`config.mk`:
```
export PLATFORM = asap7
export DESIGN_NAME = gcd_datapath
export DESIGN_NICKNAME = d
export VERILOG_FILES = /design/src/rtl/gcd_datapath_pkg.sv /design/src/rtl/gcd_result_port.sv /design/src/rtl/gcd_datapath.sv
export SDC_FILE = /design/constraint.sdc
export NUM_CORES = 1
export LEC_CHECK = 0
export ABC_AREA = 0
export BUFFER_PORTS_ARGS = -buffer_cell BUFx2_ASAP7_75t_R
export CAP_MARGIN = 20
export CORE_AREA = 2.5 2.5 11.9 12.1
export CORNER = BC
export DETAILED_ROUTE_END_ITERATION = 12
export DIE_AREA = 0 0 14.4 14.6
export PLACE_DENSITY_LB_ADDON = 0.08
export REMOVE_ABC_BUFFERS = 1
export SLEW_MARGIN = 20
export SYNTH_ARGS = -nofsm -noshare
export SYNTH_HDL_FRONTEND = slang
export SYNTH_HIERARCHICAL = 1
export SYNTH_MINIMUM_KEEP_SIZE = 0
export SYNTH_SLANG_ARGS = --single-unit
```
`constraint.sdc`:
```
# times in ps, capacitances in fF
create_clock -name clk -period 308 [get_ports clk]
set_input_delay 46.2 -clock clk [delete_from_list [all_inputs] [get_ports clk]]
set_output_delay 46.2 -clock clk [all_outputs]
set_load 5 [all_outputs]
```
`src/rtl/gcd_datapath_pkg.sv`:
```
// gcd_datapath_pkg: shared width default and operand-load status codes for the GCD datapath and its FSM
package gcd_datapath_pkg;
   localparam int         GCD_W    = 8;
   localparam logic [1:0] CLD_NONE = 2'b00;
   localparam logic [1:0] CLD_X    = 2'b01;
   localparam logic [1:0] CLD_FULL = 2'b11;
endpackage

```
`src/rtl/gcd_result_port.sv`:
```
// gcd_result_port: gld edge detect, result latch and valid/ready hold
//   clk, clr        clock, synchronous active-high reset
//   gld             latch request (level; only its rising edge captures)
//   x, y            working registers; result is x, or y when x is zero
//   gcd_valid/out   result port, held stable until gcd_ready
//   gcd_ready       consumer ready
//   accept          result consumed this cycle (gcd_valid & gcd_ready)
module gcd_result_port
   import gcd_datapath_pkg::*;
#(
   parameter int W = GCD_W
) (
   input  logic         clk,
   input  logic         clr,
   input  logic         gld,
   input  logic [W-1:0] x,
   input  logic [W-1:0] y,
   input  logic         gcd_ready,
   output logic         gcd_valid,
   output logic [W-1:0] gcd_out,
   output logic         accept
);
   logic         gld_q, valid_q, valid_d, cap;
   logic [W-1:0] out_q, out_d;
   always_comb begin
      cap     = gld & ~gld_q & ~valid_q;
      valid_d = cap | (valid_q & ~gcd_ready);
      out_d   = cap ? ((x == '0) ? y : x) : out_q;
   end
   always_ff @(posedge clk) begin
      if (clr) begin
         gld_q   <= 1'b0;
         valid_q <= 1'b0;
         out_q   <= '0;
      end else begin
         gld_q   <= gld;
         valid_q <= valid_d;
         out_q   <= out_d;
      end
   end
   assign gcd_valid = valid_q;
   assign gcd_out   = out_q;
   assign accept    = valid_q & gcd_ready;
endmodule

```
`src/rtl/gcd_datapath.sv`:
```
// gcd_datapath: GCD datapath -- operand loader, x/y working registers, status flags, result port
//   clk, clr                  clock, synchronous active-high reset
//   in_valid/in_data/in_ready operand beats: first beat is x, second is y
//   xld, yld, xmsel, ymsel    FSM load commands (sel 1 = staged operand, 0 = difference)
//   gld                       FSM result latch request
//   eqflg, ltflg, cld         status to FSM: terminate, y<x, operand-load status
//   gcd_valid/gcd_out/gcd_ready result port
module gcd_datapath
   import gcd_datapath_pkg::*;
#(
   parameter int W = GCD_W
) (
   input  logic         clk,
   input  logic         clr,
   input  logic         in_valid,
   input  logic [W-1:0] in_data,
   output logic         in_ready,
   input  logic         xld,
   input  logic         yld,
   input  logic         xmsel,
   input  logic         ymsel,
   input  logic         gld,
   output logic         eqflg,
   output logic         ltflg,
   output logic [1:0]   cld,
   output logic         gcd_valid,
   output logic [W-1:0] gcd_out,
   input  logic         gcd_ready
);
   logic [W-1:0] x_q, x_d, y_q, y_d, xin_q, xin_d, yin_q, yin_d;
   logic [1:0]   cld_q, cld_d;
   logic         cap_x, cap_y, out_acc;
   // Beat capture overrides FSM commands for the register it writes.
   always_comb begin
      cap_x = in_valid & in_ready & (cld_q == CLD_NONE);
      cap_y = in_valid & in_ready & (cld_q == CLD_X);
      x_d   = cap_x ? in_data : xld ? (xmsel ? xin_q : x_q - y_q) : x_q;
      y_d   = cap_y ? in_data : yld ? (ymsel ? yin_q : y_q - x_q) : y_q;
      xin_d = cap_x ? in_data : xin_q;
      yin_d = cap_y ? in_data : yin_q;
      cld_d = out_acc ? CLD_NONE : cap_x ? CLD_X : cap_y ? CLD_FULL : cld_q;
   end
   always_ff @(posedge clk) begin
      if (clr) begin
         x_q   <= '0;
         y_q   <= '0;
         xin_q <= '0;
         yin_q <= '0;
         cld_q <= CLD_NONE;
      end else begin
         x_q   <= x_d;
         y_q   <= y_d;
         xin_q <= xin_d;
         yin_q <= yin_d;
         cld_q <= cld_d;
      end
   end
   // A zero operand terminates too, otherwise subtraction would never converge.
   assign eqflg    = (x_q == y_q) | (x_q == '0) | (y_q == '0);
   assign ltflg    = y_q < x_q;
   assign in_ready = cld_q != CLD_FULL;
   assign cld      = cld_q;
   gcd_result_port #(.W(W)) u_result (
      .clk       (clk),
      .clr       (clr),
      .gld       (gld),
      .x         (x_q),
      .y         (y_q),
      .gcd_ready (gcd_ready),
      .gcd_valid (gcd_valid),
      .gcd_out   (gcd_out),
      .accept    (out_acc)
   );
endmodule

```
==> results of run 1 <==
## path summary, 6_finish.rpt
check | startpoint | to | slack (ps) | cells past startpoint
hold reg to reg | yin_q[0] | yin_q[0] | 37 | 1
setup / recovery | x_q[0] | ltflg | 9 | 9
hold / removal | clr | u_result/gcd_valid | 21 | 2
setup reg to reg | y_q[1] | x_q[4] | 87 | 7
## Yosys cell counts (3+ instances only)
cell	number
XOR2x2	4
BUFx2	11
AND4x1	4
DFFHQNx1	44
AOI211x1	7
XNOR2x2	8
INVx2	5
AOI21x1	16
MAJx2	6
AOI22x1	3
AO22x2	8
OR2x2	12
NAND2x1	27
BUFx3	3
OAI21x1	3
OA21x2	10
XNOR2x1	6
AND2x2	13
OR3x1	14
AND4x2	8
OA211x2	20
INVx1	36
NOR2x1	13
BUFx4f	3
AO21x1	32
## cell families (layout without fill, tap and decap cells)
logic type	after synthesis	in the layout	synth area share
AND/OR/NAND/NOR	101	101	0.226
adder cells (fa/ha/maj)	8	8	0.0277
XOR/XNOR	18	18	0.0690
buffers and inverters	61	89	0.0832
AO/OA/AOI/OAI	109	109	0.297
flip-flops	44	44	0.298
## state kept, by name, indices dropped and copies added, names as in the netlist
register	count
cld	2
u_result/gld_q	1
u_result/gcd_out	8
yin_q	8
y_q	8
u_result/gcd_valid	1
xin_q	8
x_q	8
## per-layer routing
metal  track usage  wire [um]  up-vias
M1               -          -     1221
M2           0.120        402     1675
M3          0.0983        422      133
M4          0.0209         73       22
M5          0.0157         32        0
M6               0          0        0
M7               0          0        -
## per-stage QoR
stage,std cells,utilization,hold WS (ps)
floorplan,323,-,35.1
global placement,422,0.534,36.0
detailed placement,422,0.534,36.2
CTS,431,0.547,20.1
global route,437,0.553,19.2
finish,437,0.553,21.3
## timing repair
action                     4_1_cts  5_1_grt
setup buffers                    1        6
resized for setup                2        1
setup endpoints to repair        1        1
pin swaps                        0        1
hold buffers                     0        0
## cell type report
class	instances	area share
clock buffers	8	0.0209
inverters	43	0.0427
multi-input cells	236	0.562
flip-flops and latches	44	0.271
well taps	68	0.0418
repair buffers	38	0.0608
## power groups by stage
stage,clock network (mW),logic (mW),registers (mW)
after floorplan,0,0.268,0.277
after global placement,0,0.316,0.281
after detailed placement,0,0.316,0.281
after CTS,0.152,0.318,0.273
after global routing,0.158,0.336,0.274
final,0.151,0.323,0.273
==> results.toml, run 1 <==
[outcome]
outcome = "finished clean"

[synth]
syn_inst = 341
synth.top_cell.area_share = 0.298
ys_types = 44
yosysSeqAreaShare = 0.298
synthTopCellsByArea = "DFFHQNx1 30%, AO21x1 6.5%, NAND2x1 5.5%, OA211x2 5.4%, AOI21x1 4.3%"
synth_top_cell_by_area = "DFFHQNx1"
synth_area_per_cell_sq_um = 0.126
synth_area_sq_um = 43.1
synth_top_flop_cell = "DFFHQNx1"
synth_async_sr_flop_share = 0
ys_warn_count = 33
ys_ff_latch = 44

[finish]
syn_to_final_growth_pct = 10.1
seq_area_sq_um = 12.9
multi_input_area_sq_um = 26.7
finalNetCount = 387
final_common_cell = "DFFHQNx1"
mostFrequentLayoutCells = "41 x DFFHQNx1, 36 x INVx1, 36 x BUFx2"
finalInstanceArea_sq_um = 47.4
nFillCells = 493
drive_above_1_share = 0.417
n_antenna_cell = 0

[power_and_ir_drop]
p_int_mw = 0.487
switching_power_mw = 0.259
p_clk_frac = 0.202
max-vdd-ir-drop_v = 0.00329
power_frac_seq = 0.365
comb_power_share = 0.432
power.density_nw_per_um2 = 15700
finalPower_mw = 0.746
p_sw_frac = 0.347
power.leakage_nw = 30.0

[worst_setup_path]
crit_buf_inv = 2
path_max_fanout = 3
cp_common_cell = "MAJx2"
critPathCaptureType = "output port"
crit_arrival_ps = 253
crit_family = "adder cells"
required_ps = 262
path_cells = "INVx2 -> AND2x2 -> FAx1 -> MAJx2 -> MAJx2 -> AO21x1 -> AOI22x1 -> MAJx2 -> BUFx2"
cpPeakStageDelay_ps = 49
crit_path_start_kind = "register"
crit_path_top_delay_cell = "DFFHQNx2"
path_class = "register to output port"

[die]
die_area_sq_um = 210
rows = 34
core_area_sq_um = 85.8
floorplan.initialDensity = 0.503
die_h_um = 14.6
dieWidth_um = 14.4
ios = 31

[detailed_routing]
wl_per_cell_um = 2.13
viasPerCell = 6.98
first_pass_iters = 4
drc = 0
drtIter0Drc = 36
final_antenna_net_count = 0
route.vias.total = 3051
drt_wl_total_um = 930

[timing]
grt_setup_unrepaired = "false"
skew_ps = 4.22
setup_violations = 0
max-slew-margin-rel = 0.733
slew_viol_final = 0
hold_viol_final = 0
worst_pin_slew_ps = 85.3
fmax_ghz = 3.34
finalCritPeriodShare = 0.971
setup_ws_ps = 8.96
tns_ps = 0
fin_crit_ps = 299

[grt]
grt_pass1_wl_um = 1440
grt_max_degree = 22
grt_pass1_vias = 2836
grt-ovfl-total = 0
track_usage = 0.0525

[placed_design]
place_area_sq_um = 45.8
routabilityCongestion = 0.591
port_buffers = 30
dp.final_hpwl_um = 724
place_ws_ps = 40.7

[clock_network]
clkSlewWorstSetupHoldPaths_ps = 31
cts_tree = "done"
cts_max_path_buffers = 2
cts-root-buf = "BUFx2"
cts.htree.levels = 2
cts_buffers = 5
cts_sinks = 44
clk_latency_ps = 42

[flow_run]
maxCapViolations = 0

[hold_path]
hp-class = "input pin to register"
Note: power is estimated with default switching activity, not from simulation.
==> run 2: changes to the inputs <==
==> constraint.sdc (replaced) <==
# times in ps, capacitances in fF
create_clock -name clk -period 364 [get_ports clk]
set_input_delay 54.6 -clock clk [delete_from_list [all_inputs] [get_ports clk]]
set_output_delay 54.6 -clock clk [all_outputs]
set_load 5 [all_outputs]
==> run 2 against run 1 <==
Net effect:
- combinational power decreased by 18%
- non-clock buffer count is 8 lower
- power fell by 16%
- routed wire length shrank 3.3%
==> results.toml, run 2 (same netlist as run 1, synthesis figures left out) <==
[die]
floorplan.initialDensity = 0.503
die_area_sq_um = 210
ios = 31
die_h_um = 14.6
dieWidth_um = 14.4
rows = 34
core_area_sq_um = 85.8

[finish]
mostFrequentLayoutCells = "44 x DFFHQNx1, 36 x INVx1, 36 x BUFx2"
utilization = 0.545
nFillCells = 476
n_antenna_cell = 0
final_common_cell = "DFFHQNx1"
finalNetCount = 379
multi_input_area_sq_um = 26.7
instances_no_fill = 429
drive_above_1_share = 0.396
syn_to_final_growth_pct = 8.36
seq_area_sq_um = 12.8

[detailed_routing]
drtIter0Drc = 115
final_antenna_net_count = 0
wl_per_cell_um = 2.10
drc = 0
route.vias.total = 3006
drt_wl_total_um = 899
viasPerCell = 7.01
first_pass_iters = 4

[timing]
fmax_ghz = 3.07
setup_violations = 0
finalCritPeriodShare = 0.895
hold_viol_final = 0
tns_ps = 0
slew_viol_final = 0
fin_crit_ps = 326
max-slew-margin-rel = 0.705
skew_ps = 4.82
worst_pin_slew_ps = 94.5
grt_setup_unrepaired = "false"
whs_ps = 29.9

[worst_setup_path]
path_class = "register to output port"
crit_path_start_kind = "register"
cpPeakStageDelay_ps = 54
critPathCaptureType = "output port"
path_cells = "INVx2 -> AND2x2 -> FAx1 -> MAJx2 -> MAJx2 -> AO21x1 -> AOI22x1 -> MAJx2 -> BUFx2"
crit_path_top_delay_cell = "DFFHQNx1"
cp_common_cell = "MAJx2"
crit_arrival_ps = 271
required_ps = 309
reg2reg_slack_ps = 139
path_max_fanout = 5

[grt]
grt_pass1_wl_um = 1420
grt_pass1_vias = 2790
grt_max_degree = 24
track_usage = 0.0517
grt-ovfl-total = 0

[clock_network]
cts_buffers = 5
clk_latency_ps = 42
postCtsSetupBuffers = 0
cts_tree = "done"
cts-root-buf = "BUFx2"
cts_resized = 0
hold_buffers = 0
clkSlewWorstSetupHoldPaths_ps = 31
cts.htree.levels = 2
cts_sinks = 44
cts_max_path_buffers = 2

[power_and_ir_drop]
max-vdd-ir-drop_v = 0.00387
power.density_nw_per_um2 = 13400
power.leakage_nw = 29.1
finalPower_mw = 0.624

[flow_run]
maxCapViolations = 0

[hold_path]
hp-class = "input pin to register"

[placed_design]
dp.final_hpwl_um = 704
port_buffers = 30
dp_cells = 421
routabilityCongestion = 0.581

[outcome]
outcome = "finished clean"
==> run 2: cell count changes in the layout (fill, tap and decap cells not counted) <==
cell / previous run / this run
DFFHQNx2: 3 / 0
BUFx3: 8 / 0
DFFHQNx1: 41 / 44
==> run 2: final cells by class <==
| cell class | count | area share |
|---|---|---|
| Multi-Input combinational cell | 236 | 0.571 |
| Sequential cell | 44 | 0.275 |
| Clock buffer | 8 | 0.0212 |
| Tap cell | 68 | 0.0425 |
| Inverter | 43 | 0.0434 |
| Timing Repair Buffer | 30 | 0.0468 |
==> run 2: metal layers <==
metal  vias up  track usage  part of all wire  wire (um)
M7           -            0                 0          0
M6           0            0                 0          0
M5           0       0.0128             0.027         24
M4          16       0.0224             0.086         77
M3         119       0.0988              0.45        409
M2        1666        0.117              0.43        387
M1        1205            -                 -          -
==> run 2: metrics by stage <==
stage          setup slack [ps]  instance area, sq um
4_1_cts                    37.6                  46.7
2_1_floorplan               111                  41.5
3_5_place_dp               87.4                  45.7
5_1_grt                    29.6                  46.7
3_3_place_gp               91.8                  45.7
6_report                   38.4                  46.7
==> run 2: final timing paths <==
| check | cells after the start | to | from |
|---|---|---|---|
| worst max-delay path | 9 | ltflg | x_q[0] |
| worst min-delay path | 3 | u_result/gcd_valid | gcd_ready |
| worst max register to register | 8 | y_q[6] | x_q[0] |
| worst min register to register | 1 | xin_q[0] | xin_q[0] |
==> run 2: critical path: cells and delay by family (launching register included) <==
family | cells | cell delay [ps]
AO/OA/AOI/OAI | 2 | 32
adder cells (fa/ha/maj) | 4 | 89
buffers and inverters | 2 | 34
flip-flops | 1 | 54
AND/OR/NAND/NOR | 1 | 19
==> run 2: where the power goes <==
group          internal, mW  leakage (nW)  switching [mW]  total [mW]
Sequential            0.206          7.14          0.0248       0.231
Combinational         0.136          21.2           0.130       0.266
Clock                0.0653         0.805          0.0623       0.128
==> run 3: changes to the inputs <==
--- a/config.mk
+++ b/config.mk
@@ -8,15 +8,14 @@
 export ABC_AREA = 0
 export BUFFER_PORTS_ARGS = -buffer_cell BUFx2_ASAP7_75t_R
 export CAP_MARGIN = 20
-export CORE_AREA = 2.5 2.5 11.9 12.1
+export CELL_PAD_IN_SITES_DETAIL_PLACEMENT = 2
+export CELL_PAD_IN_SITES_GLOBAL_PLACEMENT = 2
+export CORE_AREA = 2.5 2.5 12.7 12.9
 export CORNER = BC
 export DETAILED_ROUTE_END_ITERATION = 12
-export DIE_AREA = 0 0 14.4 14.6
+export DIE_AREA = 0 0 15.2 15.4
 export PLACE_DENSITY_LB_ADDON = 0.08
 export REMOVE_ABC_BUFFERS = 1
-export SLEW_MARGIN = 20
 export SYNTH_ARGS = -nofsm -noshare
 export SYNTH_HDL_FRONTEND = slang
-export SYNTH_HIERARCHICAL = 1
-export SYNTH_MINIMUM_KEEP_SIZE = 0
 export SYNTH_SLANG_ARGS = --single-unit
==> run 3 against run 2 <==
Net effect:
- clock-buffer cell count shrank 1
- critical path depth shrank 1
- clock power shrank 22%
- via count shrank 1.2%
- register-to-register slack lost 9 ps
- global-route usage shrank 0.086 points
- combinational power is essentially flat
- routed wire length grew 12%
- first-iteration DRC count shrank 42%
- worst hold slack lost 2.1 ps
- final area shrank 2.2%
- area after synthesis shrank 1.6%
==> results.toml, run 3 <==
[detailed_routing]
viasPerCell = 7.02
wl_per_cell_um = 2.38
final_antenna_net_count = 0
first_pass_iters = 4
drc = 0
drt_wl_total_um = 1010
route.vias.total = 2970
drtIter0Drc = 67

[synth]
ys_warn_count = 1
synthTopCellsByArea = "DFFHQNx1 30%, OA211x2 7.4%, AOI211x1 5.8%, AO21x1 5.6%, NAND2x1 5.4%"
syn_inst = 330
synth_top_cell_by_area = "DFFHQNx1"
yosysMostFrequentCell = "DFFHQNx1"
ys_top_cells_by_count = "44 x DFFHQNx1, 33 x INVx1, 27 x AO21x1, 27 x OA211x2, 26 x NAND2x1"
synth_area_sq_um = 42.4
synth_async_sr_flop_share = 0
synth_top_flop_cell = "DFFHQNx1"
yosysSeqAreaShare = 0.303
ys_types = 39
ys_ff_latch = 44
synth.top_cell.area_share = 0.303
synth_area_per_cell_sq_um = 0.128

[placed_design]
place_area_sq_um = 45.0
port_buffers = 30
routabilityCongestion = 0.556
dp.final_hpwl_um = 784
place_ws_ps = 97.5

[grt]
grt_max_degree = 23
grt_pass1_wl_um = 1550
grt_pass1_vias = 2940
track_usage = 0.0509
grt-ovfl-total = 0

[timing]
max-slew-margin-rel = 0.650
fin_crit_ps = 313
worst_pin_slew_ps = 112
slew_viol_final = 0
setup_violations = 0
skew_ps = 4.85
tns_ps = 0
grt_setup_unrepaired = "false"
setup_ws_ps = 51.0
finalCritPeriodShare = 0.860
whs_ps = 27.7
hold_viol_final = 0
fmax_ghz = 3.20

[clock_network]
clk_latency_ps = 41
postCtsSetupBuffers = 0
cts_tree = "done"
hold_buffers = 0
cts_resized = 0
cts-root-buf = "BUFx2"
cts.htree.levels = 2
cts_buffers = 5
clkSlewWorstSetupHoldPaths_ps = 29
cts_max_path_buffers = 2
cts_sinks = 44

[power_and_ir_drop]
comb_power_share = 0.445
power_frac_seq = 0.390
p_clk_frac = 0.165
p_int_mw = 0.384
switching_power_mw = 0.218
power.density_nw_per_um2 = 13200
power.leakage_nw = 26.9
max-vdd-ir-drop_v = 0.00319
p_sw_frac = 0.361

[worst_setup_path]
path_class = "register to output port"
critPathCaptureType = "output port"
rr_endpoint = "x_q[6]"
crit_path_start_kind = "register"
crit_arrival_ps = 258
ff2ff_path_depth = 8
reg2reg_slack_ps = 130
required_ps = 309
path_max_fanout = 5
reg2reg_from = "y_q[1]"

[finish]
n_antenna_cell = 0
finalInstanceArea_sq_um = 45.7
mostFrequentLayoutCells = "44 x DFFHQNx1, 36 x BUFx2, 33 x INVx1"
nFillCells = 654
seq_area_sq_um = 12.8
final_common_cell = "DFFHQNx1"
drive_above_1_share = 0.367
finalNetCount = 368
multi_input_area_sq_um = 26.2
syn_to_final_growth_pct = 7.74

[hold_path]
hp-class = "input pin to register"
hold_end = "u_result.gld_q"
hp-start = "gld"
min_path_cells = 2

[die]
dieWidth_um = 15.2
die_h_um = 15.4
floorplan.initialDensity = 0.418
core_area_sq_um = 101
rows = 37
die_area_sq_um = 234
ios = 31

[outcome]
outcome = "finished clean"

[flow_run]
maxCapViolations = 0
-- run 3: cell types whose count changed after synthesis, moves of 4 or more --
cell and delta:
AND2x2 +4, AND3x1 +6, AND4x2 -7, AO21x1 -5
AO22x2 -8, AOI211x1 +7, OA211x2 +7, OA21x2 +4
OR2x2 -10
-- run 3: power groups by stage --
stage               clock network [mW]  registers, mW  logic [mW]
floorplan                            0          0.238       0.227
finish                          0.0992          0.235       0.268
global placement                     0          0.242       0.267
detailed placement                   0          0.242       0.269
CTS                              0.102          0.235       0.270
global route                     0.105          0.237       0.280
-- run 3: metrics by stage --
stage	util	total power, mW	std cells
after floorplan	-	0.465	312
after global placement	0.444	0.509	416
after detailed placement	0.444	0.511	416
after CTS	0.450	0.607	423
after global routing	0.450	0.622	423
final	0.450	0.602	423
-- run 3: worst max-delay path: stages (launching register included) --
cell      delay (ps)
DFFHQNx1          53
INVx1             21
AND2x2            21
FAx1              20
MAJx2             26
MAJx2             24
AOI22x1           15
AO22x1            17
BUFx2             19
-- run 3: worst max path at each step --
| stage | to | slack [ps] | start | depth (start not counted) |
|---|---|---|---|---|
| final | ltflg | 51 | x_q[0] | 8 |
| after detailed placement | ltflg | 98 | x_q[0] | 8 |
| after floorplan | ltflg | 118 | x_q[0] | 7 |
| after global placement | ltflg | 102 | x_q[0] | 8 |
| after global routing | ltflg | 40 | x_q[0] | 8 |
| after CTS | ltflg | 50 | x_q[0] | 8 |
-- run 3: cell families after synthesis --
group / synth area share
xor gates and xnor gates: 0.0695
DFF: 0.303
AOI/OAI and AO/OA: 0.321
and+or+nand+nor: 0.200
buffers and inverters: 0.0791
adders and majority gates: 0.0282
-- run 3: layout make-up --
class                      instances  share of cell area
multi-input combinational        232               0.574
sequential                        44               0.281
timing repair buffer              30              0.0479
tap                               74              0.0472
inverter                          36              0.0354
clock buffer                       7              0.0147
-- run 3: metal layers --
| metal | global-route usage | vias up | wire (um) |
|---|---|---|---|
| M7 | 0 | - | 0 |
| M6 | 0 | 0 | 0 |
| M5 | 0.0135 | 2 | 31 |
| M4 | 0.0126 | 31 | 35 |
| M3 | 0.107 | 63 | 512 |
| M2 | 0.111 | 1696 | 426 |
| M1 | - | 1178 | - |
